<file path="config.mk">
export PLATFORM = ihp-sg13g2
export DESIGN_NAME = branch_target_table
export DESIGN_NICKNAME = d
export VERILOG_FILES = /design/src/rtl/branch_lut_pkg.sv /design/src/rtl/lut_clear_ctrl.sv /design/src/rtl/branch_target_table.sv
export SDC_FILE = /design/constraint.sdc
export NUM_CORES = 1
export LEC_CHECK = 0
export BUFFER_PORTS_ARGS = -buffer_cell sg13g2_buf_4
export CORE_MARGIN = 22
export CORE_UTILIZATION = 62
export DETAILED_ROUTE_END_ITERATION = 8
export GPL_ROUTABILITY_DRIVEN = 0
export PLACE_DENSITY_LB_ADDON = 0.25
export SLEW_MARGIN = 20
export SYNTH_ARGS = -nofsm -noshare
export SYNTH_HDL_FRONTEND = slang
export SYNTH_SLANG_ARGS = --single-unit
export TNS_END_PERCENT = 100
</file>
<file path="constraint.sdc">
create_clock -name Clk -period 3.3 [get_ports Clk]
set_input_delay 0.165 -clock Clk [delete_from_list [all_inputs] [get_ports Clk]]
set_output_delay 0.165 -clock Clk [all_outputs]
set_load 0.01 [all_outputs]
</file>
<file path="src/rtl/branch_lut_pkg.sv">
// Shared types and defaults for the fetch-stage branch target table.
// The ENTRIES/PROGS defaults are also used by the fetch stage.
package branch_lut_pkg;

   localparam int LUT_D       = 12;
   localparam int LUT_ENTRIES = 16;
   localparam int LUT_PROGS   = 4;

   typedef enum logic {
      IDLE  = 1'b0,
      CLEAR = 1'b1
   } clr_state_e;

   typedef struct packed {
      logic             valid;
      logic             rel;
      logic [LUT_D-1:0] data;
   } lut_entry_t;

endpackage

</file>
<file path="src/rtl/lut_clear_ctrl.sv">
// Clear sweep controller: invalidates table entries one per cycle, bank-major order.
//
// state | meaning
// IDLE  | table available for writes and lookups
// CLEAR | sweeping, one valid bit cleared per cycle
module lut_clear_ctrl
   import branch_lut_pkg::*;
#(
   parameter  int N  = 64,
   localparam int AW = $clog2(N)
) (
   input  logic          Clk,
   input  logic          Reset_n,
   input  logic          clr_start,
   output logic          busy,
   output logic          clr_we,
   output logic [AW-1:0] clr_addr
);

   localparam logic [AW-1:0] LAST = AW'(N - 1);

   clr_state_e    state_q, state_d;
   logic [AW-1:0] cnt_q, cnt_d;

   always_ff @(posedge Clk or negedge Reset_n) begin
      if (!Reset_n) begin
         state_q <= IDLE;
         cnt_q   <= '0;
      end else begin
         state_q <= state_d;
         cnt_q   <= cnt_d;
      end
   end

   // The counter counts down the remaining sweep cycles; the address is its complement to LAST.
   always_comb begin
      state_d  = state_q;
      cnt_d    = cnt_q;
      clr_we   = 1'b0;
      clr_addr = LAST - cnt_q;
      case (state_q)
         IDLE: begin
            if (clr_start) begin
               state_d = CLEAR;
               cnt_d   = LAST;
            end
         end
         CLEAR: begin
            clr_we = 1'b1;
            if (cnt_q == '0) state_d = IDLE;
            else             cnt_d   = cnt_q - 1'b1;
         end
         default: state_d = IDLE;
      endcase
   end

   assign busy = (state_q == CLEAR);

endmodule

</file>
<file path="src/rtl/branch_target_table.sv">
// Multi-bank branch target table with write-first bypass, registered lookup response
// and a sweep-based invalidate.
module branch_target_table
   import branch_lut_pkg::*;
#(
   parameter  int D       = LUT_D,
   parameter  int ENTRIES = LUT_ENTRIES,
   parameter  int PROGS   = LUT_PROGS,
   localparam int IW      = $clog2(ENTRIES),
   localparam int PW      = (PROGS > 1) ? $clog2(PROGS) : 1
) (
   input  logic          Clk,
   input  logic          Reset_n,
   input  logic [PW-1:0] prog_sel,
   input  logic          wr_en,
   input  logic [PW-1:0] wr_prog,
   input  logic [IW-1:0] wr_idx,
   input  logic          wr_rel,
   input  logic [D-1:0]  wr_data,
   input  logic          clr_start,
   output logic          busy,
   input  logic          lk_valid,
   output logic          lk_ready,
   input  logic [IW-1:0] lk_idx,
   input  logic [D-1:0]  lk_pc,
   output logic          tgt_valid,
   output logic [D-1:0]  tgt,
   output logic          tgt_miss
);

   localparam int N  = PROGS * ENTRIES;
   localparam int AW = $clog2(N);

   logic [N-1:0]  valid_q;
   logic          rel_q  [N];
   logic [D-1:0]  data_q [N];

   logic          clr_we;
   logic [AW-1:0] clr_addr;
   logic          wr_fire, lk_fire;
   logic [AW-1:0] wr_addr, lk_addr;
   lut_entry_t    rd_ent;
   logic [D-1:0]  tgt_d;

   lut_clear_ctrl #(.N(N)) u_clr (
      .Clk       (Clk),
      .Reset_n   (Reset_n),
      .clr_start (clr_start),
      .busy      (busy),
      .clr_we    (clr_we),
      .clr_addr  (clr_addr)
   );

   assign lk_ready = ~busy;
   // A clear request in the same cycle takes priority over the write.
   assign wr_fire  = wr_en & ~busy & ~clr_start;
   assign lk_fire  = lk_valid & lk_ready;
   assign wr_addr  = AW'({wr_prog, wr_idx});
   assign lk_addr  = AW'({prog_sel, lk_idx});

   always_ff @(posedge Clk or negedge Reset_n) begin
      if (!Reset_n) begin
         valid_q <= '0;
      end else begin
         if (clr_we)  valid_q[clr_addr] <= 1'b0;
         if (wr_fire) valid_q[wr_addr]  <= 1'b1;
      end
   end

   always_ff @(posedge Clk) begin
      if (wr_fire) begin
         rel_q[wr_addr]  <= wr_rel;
         data_q[wr_addr] <= wr_data;
      end
   end

   always_comb begin
      rd_ent.valid = valid_q[lk_addr];
      rd_ent.rel   = rel_q[lk_addr];
      rd_ent.data  = data_q[lk_addr];
      if (wr_fire && (wr_addr == lk_addr)) begin
         rd_ent.valid = 1'b1;
         rd_ent.rel   = wr_rel;
         rd_ent.data  = wr_data;
      end
      if (!rd_ent.valid)   tgt_d = '0;
      else if (rd_ent.rel) tgt_d = lk_pc + rd_ent.data;
      else                 tgt_d = rd_ent.data;
   end

   always_ff @(posedge Clk or negedge Reset_n) begin
      if (!Reset_n) begin
         tgt_valid <= 1'b0;
         tgt       <= '0;
         tgt_miss  <= 1'b0;
      end else begin
         tgt_valid <= lk_fire;
         if (lk_fire) begin
            tgt      <= tgt_d;
            tgt_miss <= ~rd_ent.valid;
         end
      end
   end

endmodule
</file>
# After elaboration in Yosys (flattened, before gate mapping)
# Memories as Yosys holds them, arrays and structs flattened.
# Cells that the tools add are included.
# op_classes
add_sub_neg,3
order_cmp,5
n_eq_ne,3
mux,20
bitwise_logic,9
reduce_logical,5
# op_table
cell,n
64-bit 2-to-1 mux,2
64-bit AND,1
64-bit NOT,1
64-bit bitwise OR,1
12-bit 2-to-1 mux,2
6-bit by 7-bit < comparator with 1-bit output (second input constant),3
14-bit 2-to-1 mux,1
12-bit adder,1
1-bit demux with 6-bit select,2
6-bit by 1-bit >= comparator with 1-bit output (second input constant),2
6-bit 2-to-1 mux,2
6-bit case mux with 2 select lines,1
1-bit 2-to-1 mux,8
1-bit binary-select mux with 6-bit select,1
6-bit == test,1
6-bit zero test,1
6-bit by 1-bit subtractor with 6-bit output (second input constant),1
6-bit subtractor (first input constant),1
2-bit inequality test (second input constant),2
1-bit AND,3
1-bit logical AND,3
1-bit NOT,3
1-bit case mux with 2 select lines,1
2-bit AND reduction,1
# totals
regBits,85
mem_bits_rw,832
in_bits,42
output_inout_bits,16
word_cells,53
memories,2
# mem_list
name,depth,word_bits,rd,rd_ports_with_merged_regs,write_ports,line,rtl
data_q,64,12,1,0,1,branch_target_table.sv:36,logic [D-1:0] data_q [N];
rel_q,64,1,1,0,1,branch_target_table.sv:35,logic rel_q [N];

# Logic depth before layout (Yosys ltp)
# Gate-level depths: netlist of run 1.
# depth
word_depth,10
depth_mapped,20
mapped_depth_nobuf,14

# Modules after synthesis
# From an unflattened synthesis of run 1, not the netlist that was laid out.
# unflattened
cells_unflattened,3001
area_unflattened_um2,79290.6
# by_module_without_submodules
mod,instances,cells_each,area_per_inst_um2,seq_area_each_um2
branch_target_table,1,2961,78664.7,44579.8
lut_clear_ctrl,1,40,626.0,342.9

# Worst setup path before layout of run 1
# OpenSTA, ideal clock, no wires.
# synth_path
kind,input to register
from,in lk_idx[2]
to,reg tgt[11]
setup_ns,0.121
t_arrival_ns,2.402
t_required_ns,3.179
setup_slack_ns,0.777
cell_stages,18
n_path_buf,9
path_cell_list,buf_4 buf_4 buf_8 buf_8 buf_4 buf_4 buf_4 buf_4 mux4_1 mux4_1 mux4_1 mux2_1 buf_1 nor2_1 nand2b_1 nor3_1 nand3b_1 nand3_1
# synth_between
elab_chain_cells,6
word_cells_on_any_way,10
cone_classes,add/sub: 1; eq/ne: 1; mux: 5; reduce/logical: 1; memory: 2
# synth_lines
item,line,rtl
from (decl),branch_target_table.sv:24,"input logic [IW-1:0] lk_idx,"
branches (longest 2 deep; another with memory read 64 x 12 bit),--,
14-bit 2-to-1 mux *,branch_target_table.sv:81,if (wr_fire && (wr_addr == lk_addr)) begin
12-bit adder,branch_target_table.sv:87,else if (rd_ent.rel) tgt_d = lk_pc + rd_ent.data;
12-bit 2-to-1 mux,branch_target_table.sv:87,
12-bit 2-to-1 mux *,branch_target_table.sv:86,if (!rd_ent.valid) tgt_d = '0;
to (signal assigned),branch_target_table.sv:99,tgt <= tgt_d;
to (decl),branch_target_table.sv:27,"output logic [D-1:0] tgt,"
# Every way passes the cells marked *. The select of a mux whose other input is x is not followed.
# A chain may end at the register's enable or synchronous reset.

# Worst setup path in the final report of run 1
# layout_path
from,in wr_idx[3]
to,reg tgt[11]
# layout_between
elab_chain_cells,6
# layout_lines
item,line,rtl
from (decl),branch_target_table.sv:17,"input logic [IW-1:0] wr_idx,"
6-bit == test *,branch_target_table.sv:81,
1-bit logical AND *,branch_target_table.sv:81,
14-bit 2-to-1 mux *,branch_target_table.sv:81,
12-bit adder,branch_target_table.sv:87,
12-bit 2-to-1 mux,branch_target_table.sv:87,
12-bit 2-to-1 mux *,branch_target_table.sv:86,
# Every way passes the cells marked *; elsewhere a longest branch is shown, timed or not.

==> impl_metrics.xml, run 1 <==
<?xml version="1.0" encoding="UTF-8"?>
<metrics>
  <group name="sta">
    <metric name="final.setup_skew" unit="ns">0.0133</metric>
    <metric name="fanout_violations" unit="">1</metric>
    <metric name="report.final.setup_viol" unit="">0</metric>
    <metric name="final.setup.tns" unit="ns">0</metric>
    <metric name="rsz0062_at_grt" unit="">false</metric>
    <metric name="max_slew.worst_pin.slew" unit="ns">0.819</metric>
    <metric name="min_period" unit="ns">2.85</metric>
    <metric name="slew_violations" unit="">0</metric>
    <metric name="timing.max_slew.rel_slack" unit="">0.673</metric>
    <metric name="fin_crit_sh" unit="">0.863</metric>
    <metric name="timing_hold_violations_final" unit="">0</metric>
    <metric name="maxClockFrequency" unit="MHz">351</metric>
  </group>
  <group name="floorplan">
    <metric name="coreArea" unit="mm^2">0.127</metric>
    <metric name="design.portCount" unit="">58</metric>
    <metric name="fp.dieH" unit="um">401</metric>
    <metric name="initial_utilization" unit="">0.624</metric>
    <metric name="dieWidth" unit="um">401</metric>
    <metric name="fp.dieArea" unit="mm^2">0.161</metric>
    <metric name="floorplan.rows" unit="">94</metric>
    <metric name="nWellTaps" unit="">0</metric>
  </group>
  <group name="synthesis">
    <metric name="ys_ff_latch" unit="">917</metric>
    <metric name="syn_area" unit="mm^2">0.0792</metric>
    <metric name="yosysMostFrequentCell" unit="">dfrbpq_1</metric>
    <metric name="synth_commonest_cells" unit="">dfrbpq_1, mux2_1, buf_1</metric>
    <metric name="synthesis.area_per_instance" unit="um^2">25.9</metric>
    <metric name="synthTopCellsByArea" unit="">dfrbpq_1, mux2_1, mux4_1</metric>
    <metric name="synth_top_flop_cell" unit="">dfrbpq_1</metric>
    <metric name="netlist_instances" unit="">3053</metric>
    <metric name="synth_cell_type_count" unit="">35</metric>
    <metric name="synth.largest_area_cell" unit="">dfrbpq_1</metric>
    <metric name="synth_top_area_frac" unit="">0.567</metric>
    <metric name="seq_area_frac_synth" unit="">0.567</metric>
    <metric name="yosys_warnings" unit="">1</metric>
  </group>
  <group name="detailed_routing">
    <metric name="drt-initial-drc-count" unit="">1870</metric>
    <metric name="route.detailed.drc" unit="">0</metric>
    <metric name="avgRoutedWirePerCell" unit="um">40.9</metric>
    <metric name="detail_routed_via_count_per_cell" unit="">6.74</metric>
    <metric name="drt-total-wl" unit="um">172000</metric>
    <metric name="routed-via-count" unit="">28300</metric>
    <metric name="initial_drt_pass_iterations" unit="">7</metric>
    <metric name="postRouteAntennaNets" unit="">0</metric>
  </group>
  <group name="global_routing">
    <metric name="grt_first_pass_wirelength" unit="um">250000</metric>
    <metric name="grt_max_degree" unit="">17</metric>
    <metric name="number_of_global_route_vias_before_repair" unit="">29800</metric>
    <metric name="grt_antenna_before_repair" unit="">0</metric>
    <metric name="gr-total-overflow" unit="">0</metric>
    <metric name="grt_use_total" unit="">0.137</metric>
  </group>
  <group name="placement">
    <metric name="place_inst" unit="">4008</metric>
    <metric name="port-buffer-count" unit="">57</metric>
    <metric name="detailedPlacementHpwl" unit="um">129000</metric>
  </group>
  <group name="clock_tree">
    <metric name="holdBufCountCts" unit="">14</metric>
    <metric name="post_cts_resized" unit="">0</metric>
    <metric name="cts-buffers-inserted" unit="">164</metric>
    <metric name="ctsLongestPathBuffers" unit="">4</metric>
    <metric name="tritoncts" unit="">done</metric>
    <metric name="cts_htree_levels" unit="">5</metric>
    <metric name="cts_root_buf" unit="">buf_16</metric>
    <metric name="cts_setup_buffers" unit="">0</metric>
    <metric name="clkLatencyLatePin" unit="ns">0.40</metric>
    <metric name="clk_pin_slew_worst_paths" unit="ns">0.02</metric>
    <metric name="clock_sink_count" unit="">917</metric>
  </group>
  <group name="cells_and_area">
    <metric name="finish.utilization" unit="">0.744</metric>
    <metric name="n_antenna_cell" unit="">0</metric>
    <metric name="layout.area.seq" unit="mm^2">0.0449</metric>
    <metric name="drive_gt1_frac" unit="">0.0747</metric>
    <metric name="area_delta_synth_final" unit="%">19.3</metric>
    <metric name="final_cells" unit="">4201</metric>
    <metric name="fillCellCount" unit="">4683</metric>
    <metric name="nets" unit="">4231</metric>
    <metric name="multiInputGateArea" unit="mm^2">0.0309</metric>
  </group>
  <group name="worst_setup_path">
    <metric name="critPathRequiredTime" unit="ns">3.57</metric>
    <metric name="timing.reg2reg.setup_slack" unit="ns">0.47</metric>
    <metric name="critical_path.reg2reg.startpoint" unit="">u_clr.busy</metric>
    <metric name="critical_path.reg2reg.endpoint" unit="">tgt[11]</metric>
    <metric name="worst-r2r-cell-count" unit="">15</metric>
    <metric name="worst_setup_path_end_kind" unit="">flop</metric>
    <metric name="startpoint_type" unit="">primary input</metric>
    <metric name="cp.arrival" unit="ns">3.12</metric>
    <metric name="path_max_fanout" unit="">7</metric>
    <metric name="timing_worst_setup_path_type" unit="">in2reg</metric>
  </group>
  <group name="min_path">
    <metric name="hold_class" unit="">in2reg</metric>
    <metric name="number_of_cells_on_the_worst_hold_path" unit="">3</metric>
    <metric name="worst_min_delay_path_startpoint" unit="">wr_prog[0]</metric>
    <metric name="hold-path-endpoint" unit="">valid_q[30]</metric>
  </group>
  <group name="run">
    <metric name="maxCapViolCount" unit="">0</metric>
  </group>
  <group name="power_and_ir_drop">
    <metric name="power-per-cell-area" unit="mW/mm^2">308</metric>
    <metric name="p_leak" unit="nW">2770</metric>
    <metric name="total_power" unit="mW">29.1</metric>
    <metric name="max-vdd-ir-drop" unit="mV">9.25</metric>
  </group>
  <group name="outcome">
    <metric name="run_status" unit="">finished with violations</metric>
    <metric name="violations_in_the_final_reports" unit="">fanout limit</metric>
  </group>
</metrics>
-- logic make-up (layout without fill, tap and decap cells) --
family / count (synthesis) / in the layout / share of synthesized area
AO/OA/AOI/OAI: 218 / 218 / 0.0265
multiplexers: 1113 / 1113 / 0.316
XOR/XNOR: 23 / 23 / 0.00422
buffers and inverters: 372 / 689 / 0.0425
flip-flops: 917 / 917 / 0.567
other: 1 / 832 / 0.0000917
AND/OR/NAND/NOR: 409 / 409 / 0.0432
-- flip-flops by register name (all words and copies together), names as in the netlist --
name / flops
u_clr.busy: 1
u_clr.cnt_q: 6
tgt_valid: 1
tgt_miss: 1
rel_q: 64
valid_q: 64
data_q: 768
tgt: 12
-- through the flow --
step / setup WS, ns / instance area (um^2) / hold WS (ns)
finish: 0.453 / 94400 / 0.0938
global route: 0.282 / 94400 / 0.0148
CTS: 0.547 / 94400 / 0.00649
detailed placement: 0.209 / 86100 / 0.276
global placement: 0.242 / 86100 / 0.272
floorplan: 0.777 / 85200 / 0.262
-- power breakdown --
| group | internal [mW] | switching (mW) |
|---|---|---|
| Clock | 7.82 | 3.61 |
| Sequential | 15.7 | 0.208 |
| Combinational | 0.747 | 0.984 |
-- metal layers --
layer,up-vias,track usage,wire length (um)
Metal2,13800,0.335,87300
Metal1,13500,-,-
Metal5,-,0.00127,868
Metal4,55,0.00869,8730
Metal3,955,0.217,75000
-- critical path, cell delays in order --
cell and delay, ns:
dlygate4sd3_1 0.36, buf_4 0.10, xor2_1 0.12, nor4_2 0.29
nand2_1 0.39, and2_1 0.17, a221oi_1 0.29, nand2b_1 0.17
nand3_1 0.10, a221oi_1 0.16, nand2b_1 0.15, a221oi_1 0.14
a22oi_1 0.20, nor2_2 0.09, mux2_1 0.14, nand3_1 0.07
-- cells in the final DEF (no fill, tap or decap), drive strengths merged, types with 13 or more instances in the layout --
cell / Yosys / routed
xor2: 13 / 13
and2: 17 / 17
a22oi: 13 / 13
nor3: 16 / 16
tiehi: 1 / 832
nand2b: 61 / 61
o21ai: 164 / 164
dfrbpq: 917 / 917
dlygate4sd3: 0 / 15
nand3: 31 / 31
nor2: 103 / 103
mux2: 871 / 871
inv: 22 / 22
nand2: 121 / 121
nor2b: 16 / 16
a21oi: 21 / 21
a221oi: 15 / 15
mux4: 242 / 242
buf: 350 / 652
-- layout make-up --
cell class / instances / area share
flip-flops and latches: 917 / 0.476
multi-input cells: 1763 / 0.327
clock buffers: 178 / 0.0853
tie cells: 832 / 0.0640
repair buffers: 489 / 0.0466
inverters: 22 / 0.00129
-- worst max-delay path by stage --
stage                     startpoint      end  slack [ns]  cells after the start
after detailed placement   lk_idx[2]  tgt[11]        0.21                     17
after floorplan            lk_idx[2]  tgt[11]        0.78                     18
after global placement     lk_idx[2]  tgt[11]        0.24                     17
final                      wr_idx[3]  tgt[11]        0.45                     16
after CTS                 u_clr.busy  tgt[11]        0.55                     15
after global routing      u_clr.busy  tgt[11]        0.28                     15
No activity file was read; power rests on OpenSTA's default activity.
==> inputs of run 2 (changes only) <==
- CELL_PAD_IN_SITES_DETAIL_PLACEMENT: not set -> 0
- CELL_PAD_IN_SITES_GLOBAL_PLACEMENT: not set -> 1
- CORE_UTILIZATION: 62 -> 54
==> impl_metrics.xml, run 2 (synthesized netlist as in run 1, its figures left out) <==
<?xml version="1.0" encoding="UTF-8"?>
<metrics>
  <group name="min_path">
    <metric name="hold_class" unit="">in2reg</metric>
  </group>
  <group name="worst_setup_path">
    <metric name="path_max_fanout" unit="">8</metric>
    <metric name="timing_worst_setup_path_type" unit="">reg2reg</metric>
    <metric name="startpoint_type" unit="">flop</metric>
    <metric name="cp.arrival" unit="ns">3.28</metric>
    <metric name="critPathRequiredTime" unit="ns">3.58</metric>
    <metric name="worst_setup_path_end_kind" unit="">flop</metric>
  </group>
  <group name="clock_tree">
    <metric name="cts_setup_buffers" unit="">0</metric>
    <metric name="ctsLongestPathBuffers" unit="">4</metric>
    <metric name="tritoncts" unit="">done</metric>
    <metric name="cts_htree_levels" unit="">5</metric>
    <metric name="clock_sink_count" unit="">917</metric>
    <metric name="clkLatencyLatePin" unit="ns">0.41</metric>
    <metric name="cts_root_buf" unit="">buf_16</metric>
    <metric name="cts-buffers-inserted" unit="">164</metric>
    <metric name="clk_pin_slew_worst_paths" unit="ns">0.02</metric>
    <metric name="holdBufCountCts" unit="">15</metric>
    <metric name="post_cts_resized" unit="">0</metric>
  </group>
  <group name="sta">
    <metric name="timing_hold_violations_final" unit="">0</metric>
    <metric name="final.setup.tns" unit="ns">0</metric>
    <metric name="fanout_violations" unit="">1</metric>
    <metric name="report.final.setup_viol" unit="">0</metric>
    <metric name="timing.max_slew.rel_slack" unit="">0.705</metric>
    <metric name="max_slew.worst_pin.slew" unit="ns">0.739</metric>
    <metric name="slew_violations" unit="">0</metric>
    <metric name="maxClockFrequency" unit="MHz">333</metric>
    <metric name="final.setup_skew" unit="ns">0.0157</metric>
    <metric name="rsz0062_at_grt" unit="">false</metric>
    <metric name="fin_crit_sh" unit="">0.909</metric>
    <metric name="min_period" unit="ns">3.00</metric>
    <metric name="final.setup.worst_slack" unit="ns">0.299</metric>
  </group>
  <group name="run">
    <metric name="maxCapViolCount" unit="">0</metric>
  </group>
  <group name="cells_and_area">
    <metric name="layout_common_cells" unit="">dfrbpq_1, mux2_1, tiehi</metric>
    <metric name="n_antenna_cell" unit="">0</metric>
    <metric name="drive_gt1_frac" unit="">0.0786</metric>
    <metric name="area_delta_synth_final" unit="%">19.6</metric>
    <metric name="largest_register_ff_count" unit="">768</metric>
    <metric name="layout.cells.most_common" unit="">dfrbpq_1</metric>
    <metric name="nets" unit="">4240</metric>
    <metric name="top_regs" unit="">data_q (768), rel_q (64), valid_q (64)</metric>
    <metric name="register_bank_with_the_most_flops" unit="">data_q</metric>
  </group>
  <group name="floorplan">
    <metric name="dieWidth" unit="um">427</metric>
    <metric name="fp.dieArea" unit="mm^2">0.182</metric>
    <metric name="coreArea" unit="mm^2">0.146</metric>
    <metric name="design.portCount" unit="">58</metric>
    <metric name="floorplan.rows" unit="">101</metric>
    <metric name="fp.dieH" unit="um">427</metric>
    <metric name="initial_utilization" unit="">0.542</metric>
    <metric name="nWellTaps" unit="">0</metric>
  </group>
  <group name="placement">
    <metric name="detailedPlace.worstSlack" unit="ns">0.212</metric>
    <metric name="detailedPlacementHpwl" unit="um">131000</metric>
    <metric name="port-buffer-count" unit="">57</metric>
  </group>
  <group name="detailed_routing">
    <metric name="avgRoutedWirePerCell" unit="um">40.9</metric>
    <metric name="detailroute.wirelength.metal3" unit="um">74800</metric>
    <metric name="routed-via-count" unit="">27600</metric>
    <metric name="drt-total-wl" unit="um">172000</metric>
    <metric name="initial_drt_pass_iterations" unit="">5</metric>
    <metric name="drt-metal2-wl" unit="um">90600</metric>
    <metric name="detail_routed_via_count_per_cell" unit="">6.57</metric>
    <metric name="drt-initial-drc-count" unit="">1684</metric>
    <metric name="postRouteAntennaNets" unit="">0</metric>
    <metric name="highest-signal-layer" unit="">Metal5</metric>
    <metric name="wl_metal4" unit="um">6160</metric>
    <metric name="route.detailed.drc" unit="">0</metric>
  </group>
  <group name="outcome">
    <metric name="run_status" unit="">finished with violations</metric>
    <metric name="violations_in_the_final_reports" unit="">fanout limit</metric>
  </group>
  <group name="global_routing">
    <metric name="grt_max_degree" unit="">17</metric>
    <metric name="grt_use_total" unit="">0.121</metric>
    <metric name="grt_antenna_before_repair" unit="">0</metric>
    <metric name="number_of_global_route_vias_before_repair" unit="">29400</metric>
    <metric name="gr-total-overflow" unit="">0</metric>
    <metric name="grt_first_pass_wirelength" unit="um">249000</metric>
  </group>
  <group name="power_and_ir_drop">
    <metric name="share_clk_of_total_power" unit="">0.393</metric>
    <metric name="p_leak" unit="nW">3910</metric>
    <metric name="switching_share" unit="">0.165</metric>
    <metric name="seq_power_share" unit="">0.547</metric>
    <metric name="p_switching" unit="mW">4.79</metric>
    <metric name="power.internal" unit="mW">24.3</metric>
    <metric name="power-per-cell-area" unit="mW/mm^2">307</metric>
    <metric name="max-vdd-ir-drop" unit="mV">4.77</metric>
    <metric name="combinationalPowerShare" unit="">0.060</metric>
  </group>
</metrics>
-- run 2: cell types whose count changed in the layout (fill, tap and decap cells not counted), sizes merged --
cell / change
buf: +9
-- run 2: cell type report --
| type | count | area (um^2) |
|---|---|---|
| Fill cell | 6433 | 51400 |
| Sequential cell | 917 | 44900 |
| Multi-Input combinational cell | 1763 | 30900 |
| Clock buffer | 178 | 8050 |
| Tie cell | 832 | 6040 |
| Timing Repair Buffer | 498 | 4660 |
| Inverter | 22 | 122 |
-- run 2: final timing paths --
path / start / to / slack, ns / depth (start not counted)
worst max-delay path: u_clr.busy / tgt[11] / 0.30 / 15
worst min-delay path: lk_pc[10] / tgt[10] / 0.09 / 4
worst max register to register: u_clr.busy / tgt[11] / 0.30 / 15
worst min register to register: data_q[32][0] / data_q[32][0] / 0.28 / 2
max in group asynchronous: Reset_n / valid_q[61] / 2.33 / 4
min in group asynchronous: Reset_n / valid_q[21] / 0.39 / 2
-- run 2: metal layers --
metal	track usage	up-vias
Metal5	0.00167	-
Metal1	-	13500
Metal4	0.00533	46
Metal2	0.296	13300
Metal3	0.190	739
-- run 2: critical path, stage by stage (launching register included) --
cell and delay [ns]:
dfrbpq_1 0.23, nor2_2 0.15, and4_1 0.30, and2_1 0.22
buf_1 0.24, nor3_1 0.10, a221oi_1 0.45, nand2b_1 0.21
inv_1 0.07, nor3_1 0.06, a221oi_1 0.23, o21ai_1 0.16
a22oi_1 0.19, nor2_2 0.08, mux2_1 0.14, nand3_1 0.07
-- run 2: power by group through the flow --
| stage | Combinational (mW) | Clock (mW) | Sequential [mW] |
|---|---|---|---|
| floorplan | 1.26 | 0 | 15.9 |
| detailed placement | 1.67 | 0 | 16.0 |
| CTS | 1.70 | 11.4 | 15.9 |
| finish | 1.74 | 11.4 | 15.9 |
| global route | 1.87 | 11.9 | 15.9 |
| global placement | 1.63 | 0 | 16.0 |
-- run 2: metrics by stage --
step | hold WS, ns | power [mW] | util | area, um^2 | cells
finish | 0.0948 | 29.1 | 0.648 | 94700 | 4210
floorplan | 0.262 | 17.2 | - | 85200 | 3884
detailed placement | 0.278 | 17.7 | 0.591 | 86400 | 4017
global placement | 0.272 | 17.6 | 0.591 | 86400 | 4017
global route | 0.0242 | 29.6 | 0.648 | 94700 | 4210
CTS | 0.000999 | 29.0 | 0.648 | 94700 | 4210
